## config.mk

```make
export PLATFORM = ihp-sg13g2
export DESIGN_NAME = if_id_skid_reg
export DESIGN_NICKNAME = d
export VERILOG_FILES = /design/src/rtl/pipe_pkg.sv /design/src/rtl/pipe_sat_cnt.sv /design/src/rtl/if_id_skid_reg.sv
export SDC_FILE = /design/constraint.sdc
export NUM_CORES = 1
export LEC_CHECK = 0
export BUFFER_PORTS_ARGS = -buffer_cell sg13g2_buf_2
export CAP_MARGIN = 40
export CORE_MARGIN = 30
export CORE_UTILIZATION = 35
export CTS_CLUSTER_SIZE = 7
export DETAILED_ROUTE_END_ITERATION = 8
export GPL_TIMING_DRIVEN = 0
export PLACE_DENSITY = 0.61
export SKIP_CTS_REPAIR_TIMING = 1
export SYNTH_ARGS = -nofsm -noshare
export SYNTH_HDL_FRONTEND = slang
export SYNTH_SLANG_ARGS = --single-unit
```

## constraint.sdc

```tcl
create_clock -name clk -period 2.1 [get_ports clk]
set_clock_uncertainty 0.15 [all_clocks]
set_input_delay 0.21 -clock clk [delete_from_list [all_inputs] [get_ports clk]]
set_output_delay 0.21 -clock clk [all_outputs]
set_load 0.01 [all_outputs]
```

## src/rtl/pipe_pkg.sv

```systemverilog
// +----------------------------------------------------------------------+
// | pipe_pkg: shared widths, NOP encoding, skid-stage state and entry.    |
// | Revision: 1.0                                                        |
// +----------------------------------------------------------------------+
`default_nettype none

package pipe_pkg;

   localparam int          C_XLEN     = 32;
   localparam int          C_ILEN     = 32;
   localparam int          C_SB_W     = 2;
   localparam logic [31:0] C_NOP_INST = 32'h00000013;

   typedef enum logic [1:0] {
      S_EMPTY = 2'd0,
      S_ONE   = 2'd1,
      S_TWO   = 2'd2
   } state_t;

   typedef struct packed {
      logic [C_XLEN-1:0] pc;
      logic [C_ILEN-1:0] inst;
      logic [C_SB_W-1:0] sb;
   } entry_t;

endpackage

`default_nettype wire

```

## src/rtl/pipe_sat_cnt.sv

```systemverilog
// +----------------------------------------------------------------------+
// | pipe_sat_cnt: parametrised-width counter that sticks at all-ones.     |
// | Revision: 1.0                                                        |
// +----------------------------------------------------------------------+
`default_nettype none

module pipe_sat_cnt #(
   parameter int WIDTH = 16
) (
   input  logic             clk,
   input  logic             rst,
   input  logic             inc,
   output logic [WIDTH-1:0] count
);

   localparam logic [WIDTH-1:0] c_one = {{(WIDTH-1){1'b0}}, 1'b1};

   logic [WIDTH-1:0] r_count;

   always_ff @(posedge clk) begin
      if (rst) begin
         r_count <= '0;
      end else if (inc && (r_count != {WIDTH{1'b1}})) begin
         r_count <= r_count + c_one;
      end
   end

   assign count = r_count;

endmodule

`default_nettype wire

```

## src/rtl/if_id_skid_reg.sv

```systemverilog
// +----------------------------------------------------------------------+
// | if_id_skid_reg: 2-entry elastic IF/ID stage (main + skid slot) with   |
// | registered in_ready and synchronous flush. IF_ID_PERF_EN adds         |
// | saturating stall/flush counters.                                      |
// | Revision: 1.0                                                        |
// +----------------------------------------------------------------------+
`default_nettype none

module if_id_skid_reg
   import pipe_pkg::*;
#(
   parameter int               XLEN     = C_XLEN,
   parameter int               ILEN     = C_ILEN,
   parameter int               SB_W     = C_SB_W,
   parameter logic [ILEN-1:0]  NOP_INST = C_NOP_INST[ILEN-1:0]
) (
   input  logic            clk,
   input  logic            rst,
   input  logic            flush,
   input  logic            in_valid,
   output logic            in_ready,
   input  logic [XLEN-1:0] in_pc,
   input  logic [ILEN-1:0] in_inst,
   input  logic [SB_W-1:0] in_sb,
   output logic            out_valid,
   input  logic            out_ready,
   output logic [XLEN-1:0] out_pc,
   output logic [ILEN-1:0] out_inst,
   output logic [SB_W-1:0] out_sb
`ifdef IF_ID_PERF_EN
   ,
   output logic [31:0]     stall_cnt,
   output logic [15:0]     flush_cnt
`endif
);

   typedef struct packed {
      logic [XLEN-1:0] pc;
      logic [ILEN-1:0] inst;
      logic [SB_W-1:0] sb;
   } slot_t;

   state_t r_state;
   state_t w_state_nxt;
   slot_t  r_main;
   slot_t  r_skid;
   slot_t  w_main_nxt;
   slot_t  w_skid_nxt;
   slot_t  w_in_slot;
   logic   r_in_ready;
   logic   w_valid;
   logic   w_acc;
   logic   w_pop;

   assign w_in_slot = '{pc: in_pc, inst: in_inst, sb: in_sb};
   assign w_valid   = (r_state != S_EMPTY);
   assign w_acc     = in_valid & r_in_ready;
   assign w_pop     = w_valid & out_ready;

   always_comb begin
      w_state_nxt = r_state;
      w_main_nxt  = r_main;
      w_skid_nxt  = r_skid;
      if (flush) begin
         // Payload registers keep their contents so out_pc holds while invalid.
         w_state_nxt = S_EMPTY;
      end else begin
         case (r_state)
            S_EMPTY: begin
               if (w_acc) begin
                  w_main_nxt  = w_in_slot;
                  w_state_nxt = S_ONE;
               end
            end
            S_ONE: begin
               if (w_acc && w_pop) begin
                  w_main_nxt = w_in_slot;
               end else if (w_acc) begin
                  w_skid_nxt  = w_in_slot;
                  w_state_nxt = S_TWO;
               end else if (w_pop) begin
                  w_state_nxt = S_EMPTY;
               end
            end
            S_TWO: begin
               if (w_pop) begin
                  w_main_nxt  = r_skid;
                  w_state_nxt = S_ONE;
               end
            end
            default: begin
               w_state_nxt = S_EMPTY;
            end
         endcase
      end
   end

   always_ff @(posedge clk) begin
      if (rst) begin
         r_state    <= S_EMPTY;
         r_main     <= '{pc: '0, inst: NOP_INST, sb: '0};
         r_skid     <= '0;
         r_in_ready <= 1'b1;
      end else begin
         r_state    <= w_state_nxt;
         r_main     <= w_main_nxt;
         r_skid     <= w_skid_nxt;
         r_in_ready <= (w_state_nxt != S_TWO);
      end
   end

   assign in_ready  = r_in_ready;
   assign out_valid = w_valid;
   assign out_pc    = r_main.pc;
   assign out_inst  = w_valid ? r_main.inst : NOP_INST;
   assign out_sb    = w_valid ? r_main.sb : '0;

`ifdef IF_ID_PERF_EN
   pipe_sat_cnt #(.WIDTH(32)) u_stall_cnt (
      .clk   (clk),
      .rst   (rst),
      .inc   (w_valid & ~out_ready),
      .count (stall_cnt)
   );

   pipe_sat_cnt #(.WIDTH(16)) u_flush_cnt (
      .clk   (clk),
      .rst   (rst),
      .inc   (flush),
      .count (flush_cnt)
   );
`endif

endmodule

`default_nettype wire

```

-- Word-level counts from Yosys, hierarchy flattened
Cells that the tools add are included.
- flip-flop bits (word level): 135
- bits of input ports: 71
- logic and storage cells: 37
- equal/unequal tests: 6
- multiplexer cells: 13
- bitwise operators: 4
- reduce and logical (&&, ||, !) cells: 6
- operators by type and width (operator ; number):
    $mux W66 ; 3
    $pmux W66 S3 ; 1
    $mux W32 ; 1
    $mux W2 ; 7
    $ne A2 B2 Y1 const B ; 4
    $pmux W2 S3 ; 1
    $reduce_and A5 Y1 ; 1
    $reduce_and A4 Y1 ; 1
    $reduce_bool A3 Y1 ; 1
    $and A1 B1 Y1 ; 2
    $eq A2 B1 Y1 const B ; 1
    $eq A2 B2 Y1 const B ; 1
    $logic_not A2 Y1 ; 1
    $not A1 Y1 ; 2
    $reduce_bool A2 Y1 ; 1
    $logic_and A1 B1 Y1 ; 1

-- Longest topological paths before layout
Gate-level depths: netlist of the first run.
- depth after elaboration: 8
- depth in mapped cells: 8
- gate-level depth less buffers: 4

-- Worst setup path before layout of the first run
No wires, ideal clock.
- kind: reg-to-reg
- start: reg r_state[1]
- end: reg r_main, in the netlist out_pc[17]
- library setup time: 0.122 ns
- arrival: 0.951 ns
- data required time: 1.828 ns
- setup slack: 0.877 ns
- cell stages (with the launch flop): 9
- buffers on the path: 4
- cell sequence: dfrbpq_1 -> nor2_2 -> buf_8 -> o21ai_1 -> a21o_1 -> buf_4 -> buf_16 -> buf_16 -> mux2_1
- word-level cells in the longest chain between the ends: 5
- RTL lines (item ; RTL line ; text):
    start, declared ; if_id_skid_reg.sv:43 ; state_t r_state;
    start signal, assigned ; if_id_skid_reg.sv:105 ; r_state <= w_state_nxt;
    $reduce_bool A2 Y1 ; if_id_skid_reg.sv:56 ; assign w_valid = (r_state != S_EMPTY);
    $and A1 B1 Y1 ; if_id_skid_reg.sv:58 ; assign w_pop = w_valid & out_ready;
    $logic_and A1 B1 Y1 ; if_id_skid_reg.sv:76 ; if (w_acc && w_pop) begin
    $ne A2 B2 Y1 (no source line) ; n/a ;
    $reduce_and A5 Y1 (no source line) ; n/a ;
    end signal, assigned ; if_id_skid_reg.sv:101 ; r_main <= '{pc: '0, inst: NOP_INST, sb: '0};
    end signal, assigned ; if_id_skid_reg.sv:106 ; r_main <= w_main_nxt;
    end, declared ; if_id_skid_reg.sv:45 ; slot_t r_main;
Parallel ways exist; a longest one is shown, timed or not.
A chain may end at the register's enable or synchronous reset.

-- Worst setup path in the final report of the first run
- start: in flush
- end: reg r_skid[34] in the netlist's numbering
- word-level cells in the longest chain between the ends: 2
- RTL lines (item ; RTL line ; text):
    start, declared ; if_id_skid_reg.sv:19 ; input logic flush,
    $not A1 Y1 (no source line) ; n/a ;
    $reduce_and A4 Y1 (no source line) ; n/a ;
    end signal, assigned ; if_id_skid_reg.sv:107 ; r_skid <= w_skid_nxt;
    end, declared ; if_id_skid_reg.sv:46 ; slot_t r_skid;
Every way passes these cells.

==> run summary, run 1 <==
Util after Layout = 49.6%
Final min period = 1870 ps
CP Depth = 11
Run status = finished with violations
CTS Buffer Depth = 3
Dpl hpwl = 23.8 mm
Metal2 Usage GRT = 15.2%
Syn Area/Cell = 17.9 um^2
Fmax = 0.534 GHz
Iter 0 DRT Violations = 184
Crit. End Element = register
H-tree depth = 5
Worst path cell trace = dlygate4sd3_1 -> buf_2 -> nor2_1 -> and3_1 -> buf_2 -> buf_8 -> buf_1 -> buf_4 -> buf_1 -> nand2_1 -> a21oi_1
Relative slew slack = 87.6%
GR Overflow Total = 0
R2r endpoint = r_main[5]
CP Class = input port to register
Compound-gate portion of the synthesized area = 4.83%
Metal4 GRT Util = 0%
FP Rows = 51
Slew @ Worst Pin = 312 ps
Post-Layout Cell Count = 1,193
Share of synthesized cell area in and, or, nand and nor gates = 19.4%
Launching point of the worst reg2reg path = r_state[1]
Class of the worst hold path = input port to register
Die X = 255 um
Top delay family on crit path = buffers and inverters
Worst reg-to-reg setup slack = 230 ps
Die height = 255 um
Ratio of cells with drive above 1 in the final layout = 18.5%
Port Buffer Count = 137
Post-DRT Antenna Nets = 0
Total of warnings raised by yosys = 1
Switching Power = 1200 uW
RSZ-0062 raised after global routing = false
Max-fanout violation count = 1
Req. time, crit path = 2180 ps
Sw frac = 16.3%
Final Max Slew Viols = 0
Number of distinct library cells after synthesis = 23
Final Hold Viols = 0
Cells after DPL = 1,068
Clk root buf = buf_8
Placer Congestion = 0.512
Full die area = 65,000 um^2
Failing checks = fanout limit
Sequential fraction of the synthesis area = 49.7%
Clk pwr share = 43.8%
Tot Pwr = 7370 uW
Critical Path Start Type = input port
Area share of the largest cell type after synthesis = 49.7%
Cell internal pwr = 6170 uW
Setup crit start = flush
First-pass GRT wire length = 44.6 mm
CP max-delay cell = dlygate4sd3_1
R2R depth = 10
Max VDD drop = 4350 uV
DR vias = 5,877
Xor-xnor portion of the synthesized cell area = 0.109%
GRT Overall Usage = 6.16%
Pwr/cell area = 396 nW/um^2
Worst-Skew Late Latency = 370 ps
Leakage = 1.31 uW
Area growth from synthesis to layout = 39.7%
Max-cap viol count = 0
Post-synthesis register bit count = 135
Commonest non-fill, non-tap cell in the layout = nor2b_1
Top Ports = 139
Initial core utilization = 35.5%
Tap Count = 0
Most Used Layer, Global Route = Metal2
Gate Count Post-Synth = 743
Sink Count = 135
Final worst-path cycle share = 89.2%
Sequential power share = 48.7%
Residual DRC = 0
Nets@finish = 1,259
Critical path's largest stage delay = 380 ps
Mapped Area = 13,300 um^2
Arrival time at the worst endpoint = 1960 ps
Vias in the first global route = 6,118
Clock-pin slew on the worst setup and hold paths = 20 ps
Initial antenna violation count = 0
Mux cell area share after synthesis = 18.0%
DRT Pass-1 Iters = 5
Via/cell ratio = 4.93
WL final = 30.7 mm
WP buf/inv = 7
CORE AREA = 37,500 um^2
Commonest non-fill, non-tap cells in the layout = 160 x nor2b_1, 152 x buf_2, 135 x dfrbpq_1, 135 x tiehi
CTS buffer count = 49
CP endpoint = r_skid[34]
WL/cell = 25.8 um
Critical path fanouts, max = 8
Area leader, netlist = dfrbpq_1
Top post-synthesis cells by area = dfrbpq_1 50%, mux2_1 18%, nor2b_1 11%
CTS tree = built
Final setup vio count = 0
Metal3 usage = 10.0%
Largest family of logic cells by synthesized area = simple AND/OR/NAND/NOR gates
Largest net degree at the start of global routing = 17
Combinational power share = 7.4%
N_diodes = 0
area by class of cell:
class | count | area, um^2
plain buffers | 91 | 1030
fillers | 2189 | 18900
clock inverters | 7 | 38.1
multi-input cells | 514 | 5640
inverters | 2 | 10.9
tie cells | 135 | 980
repair buffers | 260 | 2760
flip-flops and latches | 135 | 6610
clock buffers | 49 | 1500
sequential cells by signal (all words and copies together), names as in the netlist:
signal and count:
r_state 2, out_pc 32, in_ready 1, r_main 34, r_skid 66
stage by stage:
step	hold slack, ps	TNS (ps)	instance area (um^2)	setup slack, ps
2_1_floorplan	127	0	14300	877
3_3_place_gp	135	0	15500	738
3_5_place_dp	138	-550	15900	-41.2
4_1_cts	-163	-147	17500	-25.4
5_1_grt	22.5	0	18600	77.6
6_report	42.0	0	18600	227
synth_stat cells:
cell type and count:
or2_1 9, a21o_1 2, mux2_1 132, buf_1 58, buf_4 8, tiehi 1
xnor2_1 1, nor2b_1 160, nand3b_1 1, a21oi_1 66, dfrbpq_1 135, nor2_1 2
nand2_1 132, o21ai_1 2, buf_16 5, nand2b_1 2, nor2_2 1, and3_1 1
and2_1 2, buf_2 14, buf_8 6, inv_1 2, nand3_1 1
worst reg2reg max path, stage by stage (launching register included):
cell and delay, ps:
dfrbpq_1 240, nor2_2 70, buf_8 80, o21ai_1 90
a21o_1 120, buf_4 100, buf_16 70, buf_2 230
buf_16 150, buf_1 230, mux2_1 220
worst min-delay path by stage:
stage / endpoint / depth (start not counted) / startpoint
after global placement: r_skid[20] / 2 / r_skid[20]
final: r_state[1] / 5 / out_ready
after CTS: r_skid[16] / 3 / in_inst[14]
after floorplan: r_skid[0] / 2 / r_skid[0]
after detailed placement: r_skid[28] / 2 / r_skid[28]
after global routing: r_state[1] / 5 / out_ready
power groups by stage:
stage	Sequential (uW)	Combinational, uW	Clock (uW)
after global placement	3620	446	0
after floorplan	3610	311	0
after detailed placement	3620	469	0
final	3590	548	3230
after CTS	3590	471	3280
after global routing	3600	602	3410
logic make-up after synthesis:
group | count (synthesis)
multiplexers | 132
buffers and inverters | 93
flip-flops | 135
AO/OA/AOI/OAI | 70
other | 1
AND/OR/NAND/NOR | 311
XOR/XNOR | 1
layer usage:
| metal | up-vias | wire length (um) |
|---|---|---|
| Metal5 | - | 0 |
| Metal1 | 3267 | - |
| Metal4 | 0 | 448 |
| Metal3 | 39 | 13400 |
| Metal2 | 2571 | 16900 |
No activity file was read; power rests on OpenSTA's default activity.
==> inputs of run 2 (changes only) <==
ABC_AREA = 1   (was default)
GPL_ROUTABILITY_DRIVEN = 0   (was default)
PLACE_DENSITY = 0.6   (was 0.61)
==> run summary, run 2 <==
Run status = finished with violations
Failing checks = fanout limit
Full die area = 67,100 um^2
Nets@finish = 1,547
Top post-synthesis cells by area = dfrbpq_1 48%, nor2_1 8.5%, nor2b_1 7.8%
Port Buffer Count = 138
Max VDD drop = 6990 uV
Syn Area/Cell = 13.7 um^2
H-tree depth = 5
Worst-Skew Late Latency = 370 ps
WL final = 34.3 mm
Clk root buf = buf_8
Iter 0 DRT Violations = 320
Top Ports = 139
Residual DRC = 0
Mapped Area = 13,900 um^2
Arrival time at the worst endpoint = 2010 ps
Gate Count Post-Synth = 1,015
Relative slew slack = 88.6%
CORE AREA = 39,100 um^2
Tap Count = 0
Metal2 WL = 18.8 mm
Combinational power share = 8.4%
Final min period = 1920 ps
Number of distinct library cells after synthesis = 22
Cell internal pwr = 6180 uW
Post-Layout Cell Count = 1,481
Most common cell in the netlist = nor2_1
Leakage = 1.35 uW
Fmax = 0.522 GHz
Max FFs per register = 66
Slew @ Worst Pin = 285 ps
Area growth from synthesis to layout = 39.0%
Max-cap viol count = 0
RSZ-0062 raised after global routing = false
Area share of the largest cell type after synthesis = 47.7%
FILL cells = 2,397
Post-DRT Antenna Nets = 0
Final Max Slew Viols = 0
First-pass GRT wire length = 50.0 mm
Crit. End Element = register
Vias in the first global route = 7,120
Switching Power = 1310 uW
Post-synthesis register bit count = 135
Clock-pin slew on the worst setup and hold paths = 30 ps
Ratio of cells with drive above 1 in the final layout = 19.4%
Clk pwr share = 43.2%
Commonest cells post-synth = 162 x nor2_1, 135 x dfrbpq_1, 131 x inv_1
GRT Overall Usage = 6.72%
CP Class = register to register
Commonest non-fill, non-tap cell in the layout = buf_2
DRT Pass-1 Iters = 4
Largest net degree at the start of global routing = 17
Area leader, netlist = dfrbpq_1
Commonest non-fill, non-tap cells in the layout = 168 x buf_2, 161 x nor2_1, 138 x inv_1
Final Hold Viols = 0
Critical Path Start Type = register
Dpl hpwl = 27.3 mm
Final setup vio count = 0
Total of warnings raised by yosys = 1
Sequential power share = 48.3%
Max-fanout violation count = 1
Initial core utilization = 35.5%
GR Overflow Total = 0
Final setup TNS = 0 ps
Hold path depth = 2
Die height = 259 um
Sw frac = 17.5%
Sequential fraction of the synthesis area = 47.7%
Pwr/cell area = 388 nW/um^2
Final worst-path cycle share = 91.3%
Metal4 wire length = 476 um
Worst Hold Slack = 138 ps
WL/cell = 23.1 um
Sink Count = 135
Initial antenna violation count = 0
N_diodes = 0
CTS tree = built
DR vias = 7,113
Die X = 259 um
Cells after DPL = 1,354
Req. time, crit path = 2190 ps
Routed Metal3 length = 15.0 mm
CTS buffer count = 49
Biggest register = r_skid
FP Rows = 52
Final WS setup = 183 ps
Via/cell ratio = 4.80
Top_reg_cell synth = dfrbpq_1
Class of the worst hold path = register to register
R2R depth = 11
Dpl ws = 132 ps
Critical path fanouts, max = 8
CTS Buffer Depth = 3
-- run 2: changes by cell type in the layout (fill, tap and decap cells not counted), sizes merged, moves of 8 or more --
cell and delta:
nor2 +160, inv +133, mux2 -132, nand3 +73, o21ai +64, nor2b -33, buf +23, or2 -9
nand2 +8
-- run 2: metrics by stage --
stage	util (%)	instance area (um^2)	total power, uW
6_report	49.4	19300	7490
2_1_floorplan	-	14800	3990
3_5_place_dp	42.5	16600	4190
5_1_grt	49.4	19300	7740
4_1_cts	46.4	18100	7450
3_3_place_gp	41.2	16100	4160
-- run 2: area by class of cell --
class                           instances  area (um^2)  share of cell area (%)
Buffer                                100         1020                    5.30
Clock buffer                           49         1500                    7.80
Clock inverter                          7         38.1                   0.197
Inverter                              135          749                    3.88
Multi-Input combinational cell        644         5480                    28.4
Sequential cell                       135         6610                    34.3
Tie cell                              135          980                    5.08
Timing Repair Buffer                  276         2900                    15.0
-- run 2: metal layers --
metal | global-route usage [%] | up-vias | part of all wire [%]
Metal2 | 16.7 | 3051 | 55
Metal3 | 10.8 | 86 | 44
Metal1 | - | 3976 | -
Metal4 | 0 | 0 | 1.4
Metal5 | 0 | - | 0
-- run 2: cell families (layout without fill, tap and decap cells) --
logic type | after synthesis | in the layout | synth area share (%)
simple gates | 510 | 510 | 30.7
flops | 135 | 135 | 47.7
buf+inv | 235 | 567 | 12.8
compound gates | 134 | 134 | 8.79
other cells | 1 | 135 | 0.0523
-- run 2: power by group through the flow --
stage / logic [uW] / clock network, uW / registers [uW]
detailed placement: 544 / 0 / 3650
CTS: 547 / 3280 / 3620
floorplan: 346 / 0 / 3640
finish: 631 / 3240 / 3620
global route: 706 / 3410 / 3630
global placement: 518 / 0 / 3650
-- run 2: worst paths after layout --
check | end | from | slack (ps)
min | r_skid[33] | r_skid[33] | 140
max | r_skid[62] | r_state[1] | 180
min reg2reg | r_skid[33] | r_skid[33] | 140
max reg2reg | r_skid[62] | r_state[1] | 180
-- run 2: critical path, stage by stage (launching register included) --
cell and delay (ps):
dfrbpq_1 180, buf_8 70, buf_1 180, nor2_1 100, nand2_1 50, buf_2 130
buf_4 130, buf_1 240, buf_4 190, buf_1 210, o21ai_1 90, a21oi_1 70
==> inputs of run 3 (changes only) <==
BUFFER_PORTS_ARGS = default   (was -buffer_cell sg13g2_buf_2)
DONT_BUFFER_PORTS = 1   (was default)
PLACE_DENSITY = 0.56   (was 0.6)
==> run summary, run 3 (same netlist as run 2, synthesis figures left out) <==
Relative slew slack = 86.6%
RSZ-0062 raised after global routing = false
Area growth from synthesis to layout = 30.1%
Req. time, crit path = 1740 ps
CTS tree = built
Post-Layout Cell Count = 1,343
Biggest register = r_skid
N_diodes = 0
DRT Pass-1 Iters = 6
Tot Pwr = 7440 uW
GRT Overall Usage = 6.81%
Die X = 259 um
Largest net degree at the start of global routing = 17
Critical Path Start Type = register
Final worst-path cycle share = 93.7%
Via/cell ratio = 5.01
Cells after DPL = 1,215
Dpl hpwl = 27.2 mm
Final Max Slew Viols = 0
Port Buffer Count = 0
Initial core utilization = 35.5%
Max FFs per register = 66
Residual DRC = 0
FILL cells = 2,453
CTS Buffer Depth = 3
Nets@finish = 1,409
Final setup TNS = 0 ps
Fmax = 0.508 GHz
Final Hold Viols = 6
Crit. End Element = output pin
Die height = 259 um
Final min period = 1970 ps
Routed Metal3 length = 15.6 mm
Commonest non-fill, non-tap cell in the layout = nor2_1
WL final = 34.9 mm
H-tree depth = 5
Top Ports = 139
Arrival time at the worst endpoint = 1610 ps
Max VDD drop = 4910 uV
Sink Count = 135
GR Overflow Total = 0
WL/cell = 26.0 um
Metal4 wire length = 555 um
Final setup vio count = 0
First-pass GRT wire length = 49.8 mm
Iter 0 DRT Violations = 260
CTS buffer count = 49
Leakage = 1.40 uW
Worst-Skew Late Latency = 370 ps
DR vias = 6,732
Clock-pin slew on the worst setup and hold paths = 30 ps
Vias in the first global route = 6,718
Pwr/cell area = 412 nW/um^2
Full die area = 67,100 um^2
Class of the worst hold path = input port to register
Initial antenna violation count = 0
Metal2 WL = 18.8 mm
Clk root buf = buf_8
Critical path fanouts, max = 8
CP Class = register to output pin
FP Rows = 52
CORE AREA = 39,100 um^2
Tap Count = 0
Failing checks = hold timing, fanout limit
Run status = finished with violations
Max-fanout violation count = 1
Commonest non-fill, non-tap cells in the layout = 161 x nor2_1, 138 x inv_1, 135 x dfrbpq_1, 135 x tiehi, 120 x nor2b_1
Ratio of cells with drive above 1 in the final layout = 11.2%
Max-cap viol count = 0
Slew @ Worst Pin = 335 ps
Worst Hold Slack = -17.1 ps
Post-DRT Antenna Nets = 0
## run 3: cell types whose count changed in the layout (fill, tap and decap cells not counted), sizes merged
| cell | before | now |
|---|---|---|
| buf | 354 | 216 |
## run 3: final timing paths
check	startpoint	end	slack (ps)	cells after the start
hold / removal	in_inst[16]	r_main[18]	-20	4
setup reg to reg	r_state[1]	r_main[20]	160	11
hold reg to reg	r_skid[60]	r_skid[60]	140	2
setup / recovery	r_state[1]	out_inst[29]	130	6
## run 3: area by class of cell
class / instances / area, um^2 / area share, %
flip-flops and latches: 135 / 6610 / 36.7
multi-input cells: 644 / 5480 / 30.4
clock inverters: 7 / 38.1 / 0.211
repair buffers: 138 / 1650 / 9.15
plain buffers: 100 / 1020 / 5.67
inverters: 135 / 749 / 4.15
clock buffers: 49 / 1500 / 8.34
tie cells: 135 / 980 / 5.43
## run 3: per-layer routing
metal | GRT usage [%] | part of all wire [%] | up-vias
Metal3 | 11.0 | 45 | 92
Metal5 | 0 | 0 | -
Metal4 | 0.293 | 1.6 | 0
Metal1 | - | - | 3703
Metal2 | 16.5 | 54 | 2937
## run 3: critical path, stage by stage (launching register included)
cell and delay (ps):
dfrbpq_1 190, buf_8 80, buf_1 200, nor2_2 170, buf_1 170, buf_2 180, nor2_1 260
## run 3: report_power, final
part,switching [uW],internal (uW)
Sequential,21.0,3600
Clock,992,2270
Combinational,305,253
Total,1320,6120
## run 3: per-stage QoR
stage                     setup WS, ps  util [%]  cell area (um^2)
after global placement             578      38.0             14800
after CTS                         -160      43.2             16900
after global routing              10.6      46.2             18000
after floorplan                    986         -             14800
after detailed placement          39.4      39.2             15300
final                              132      46.2             18000
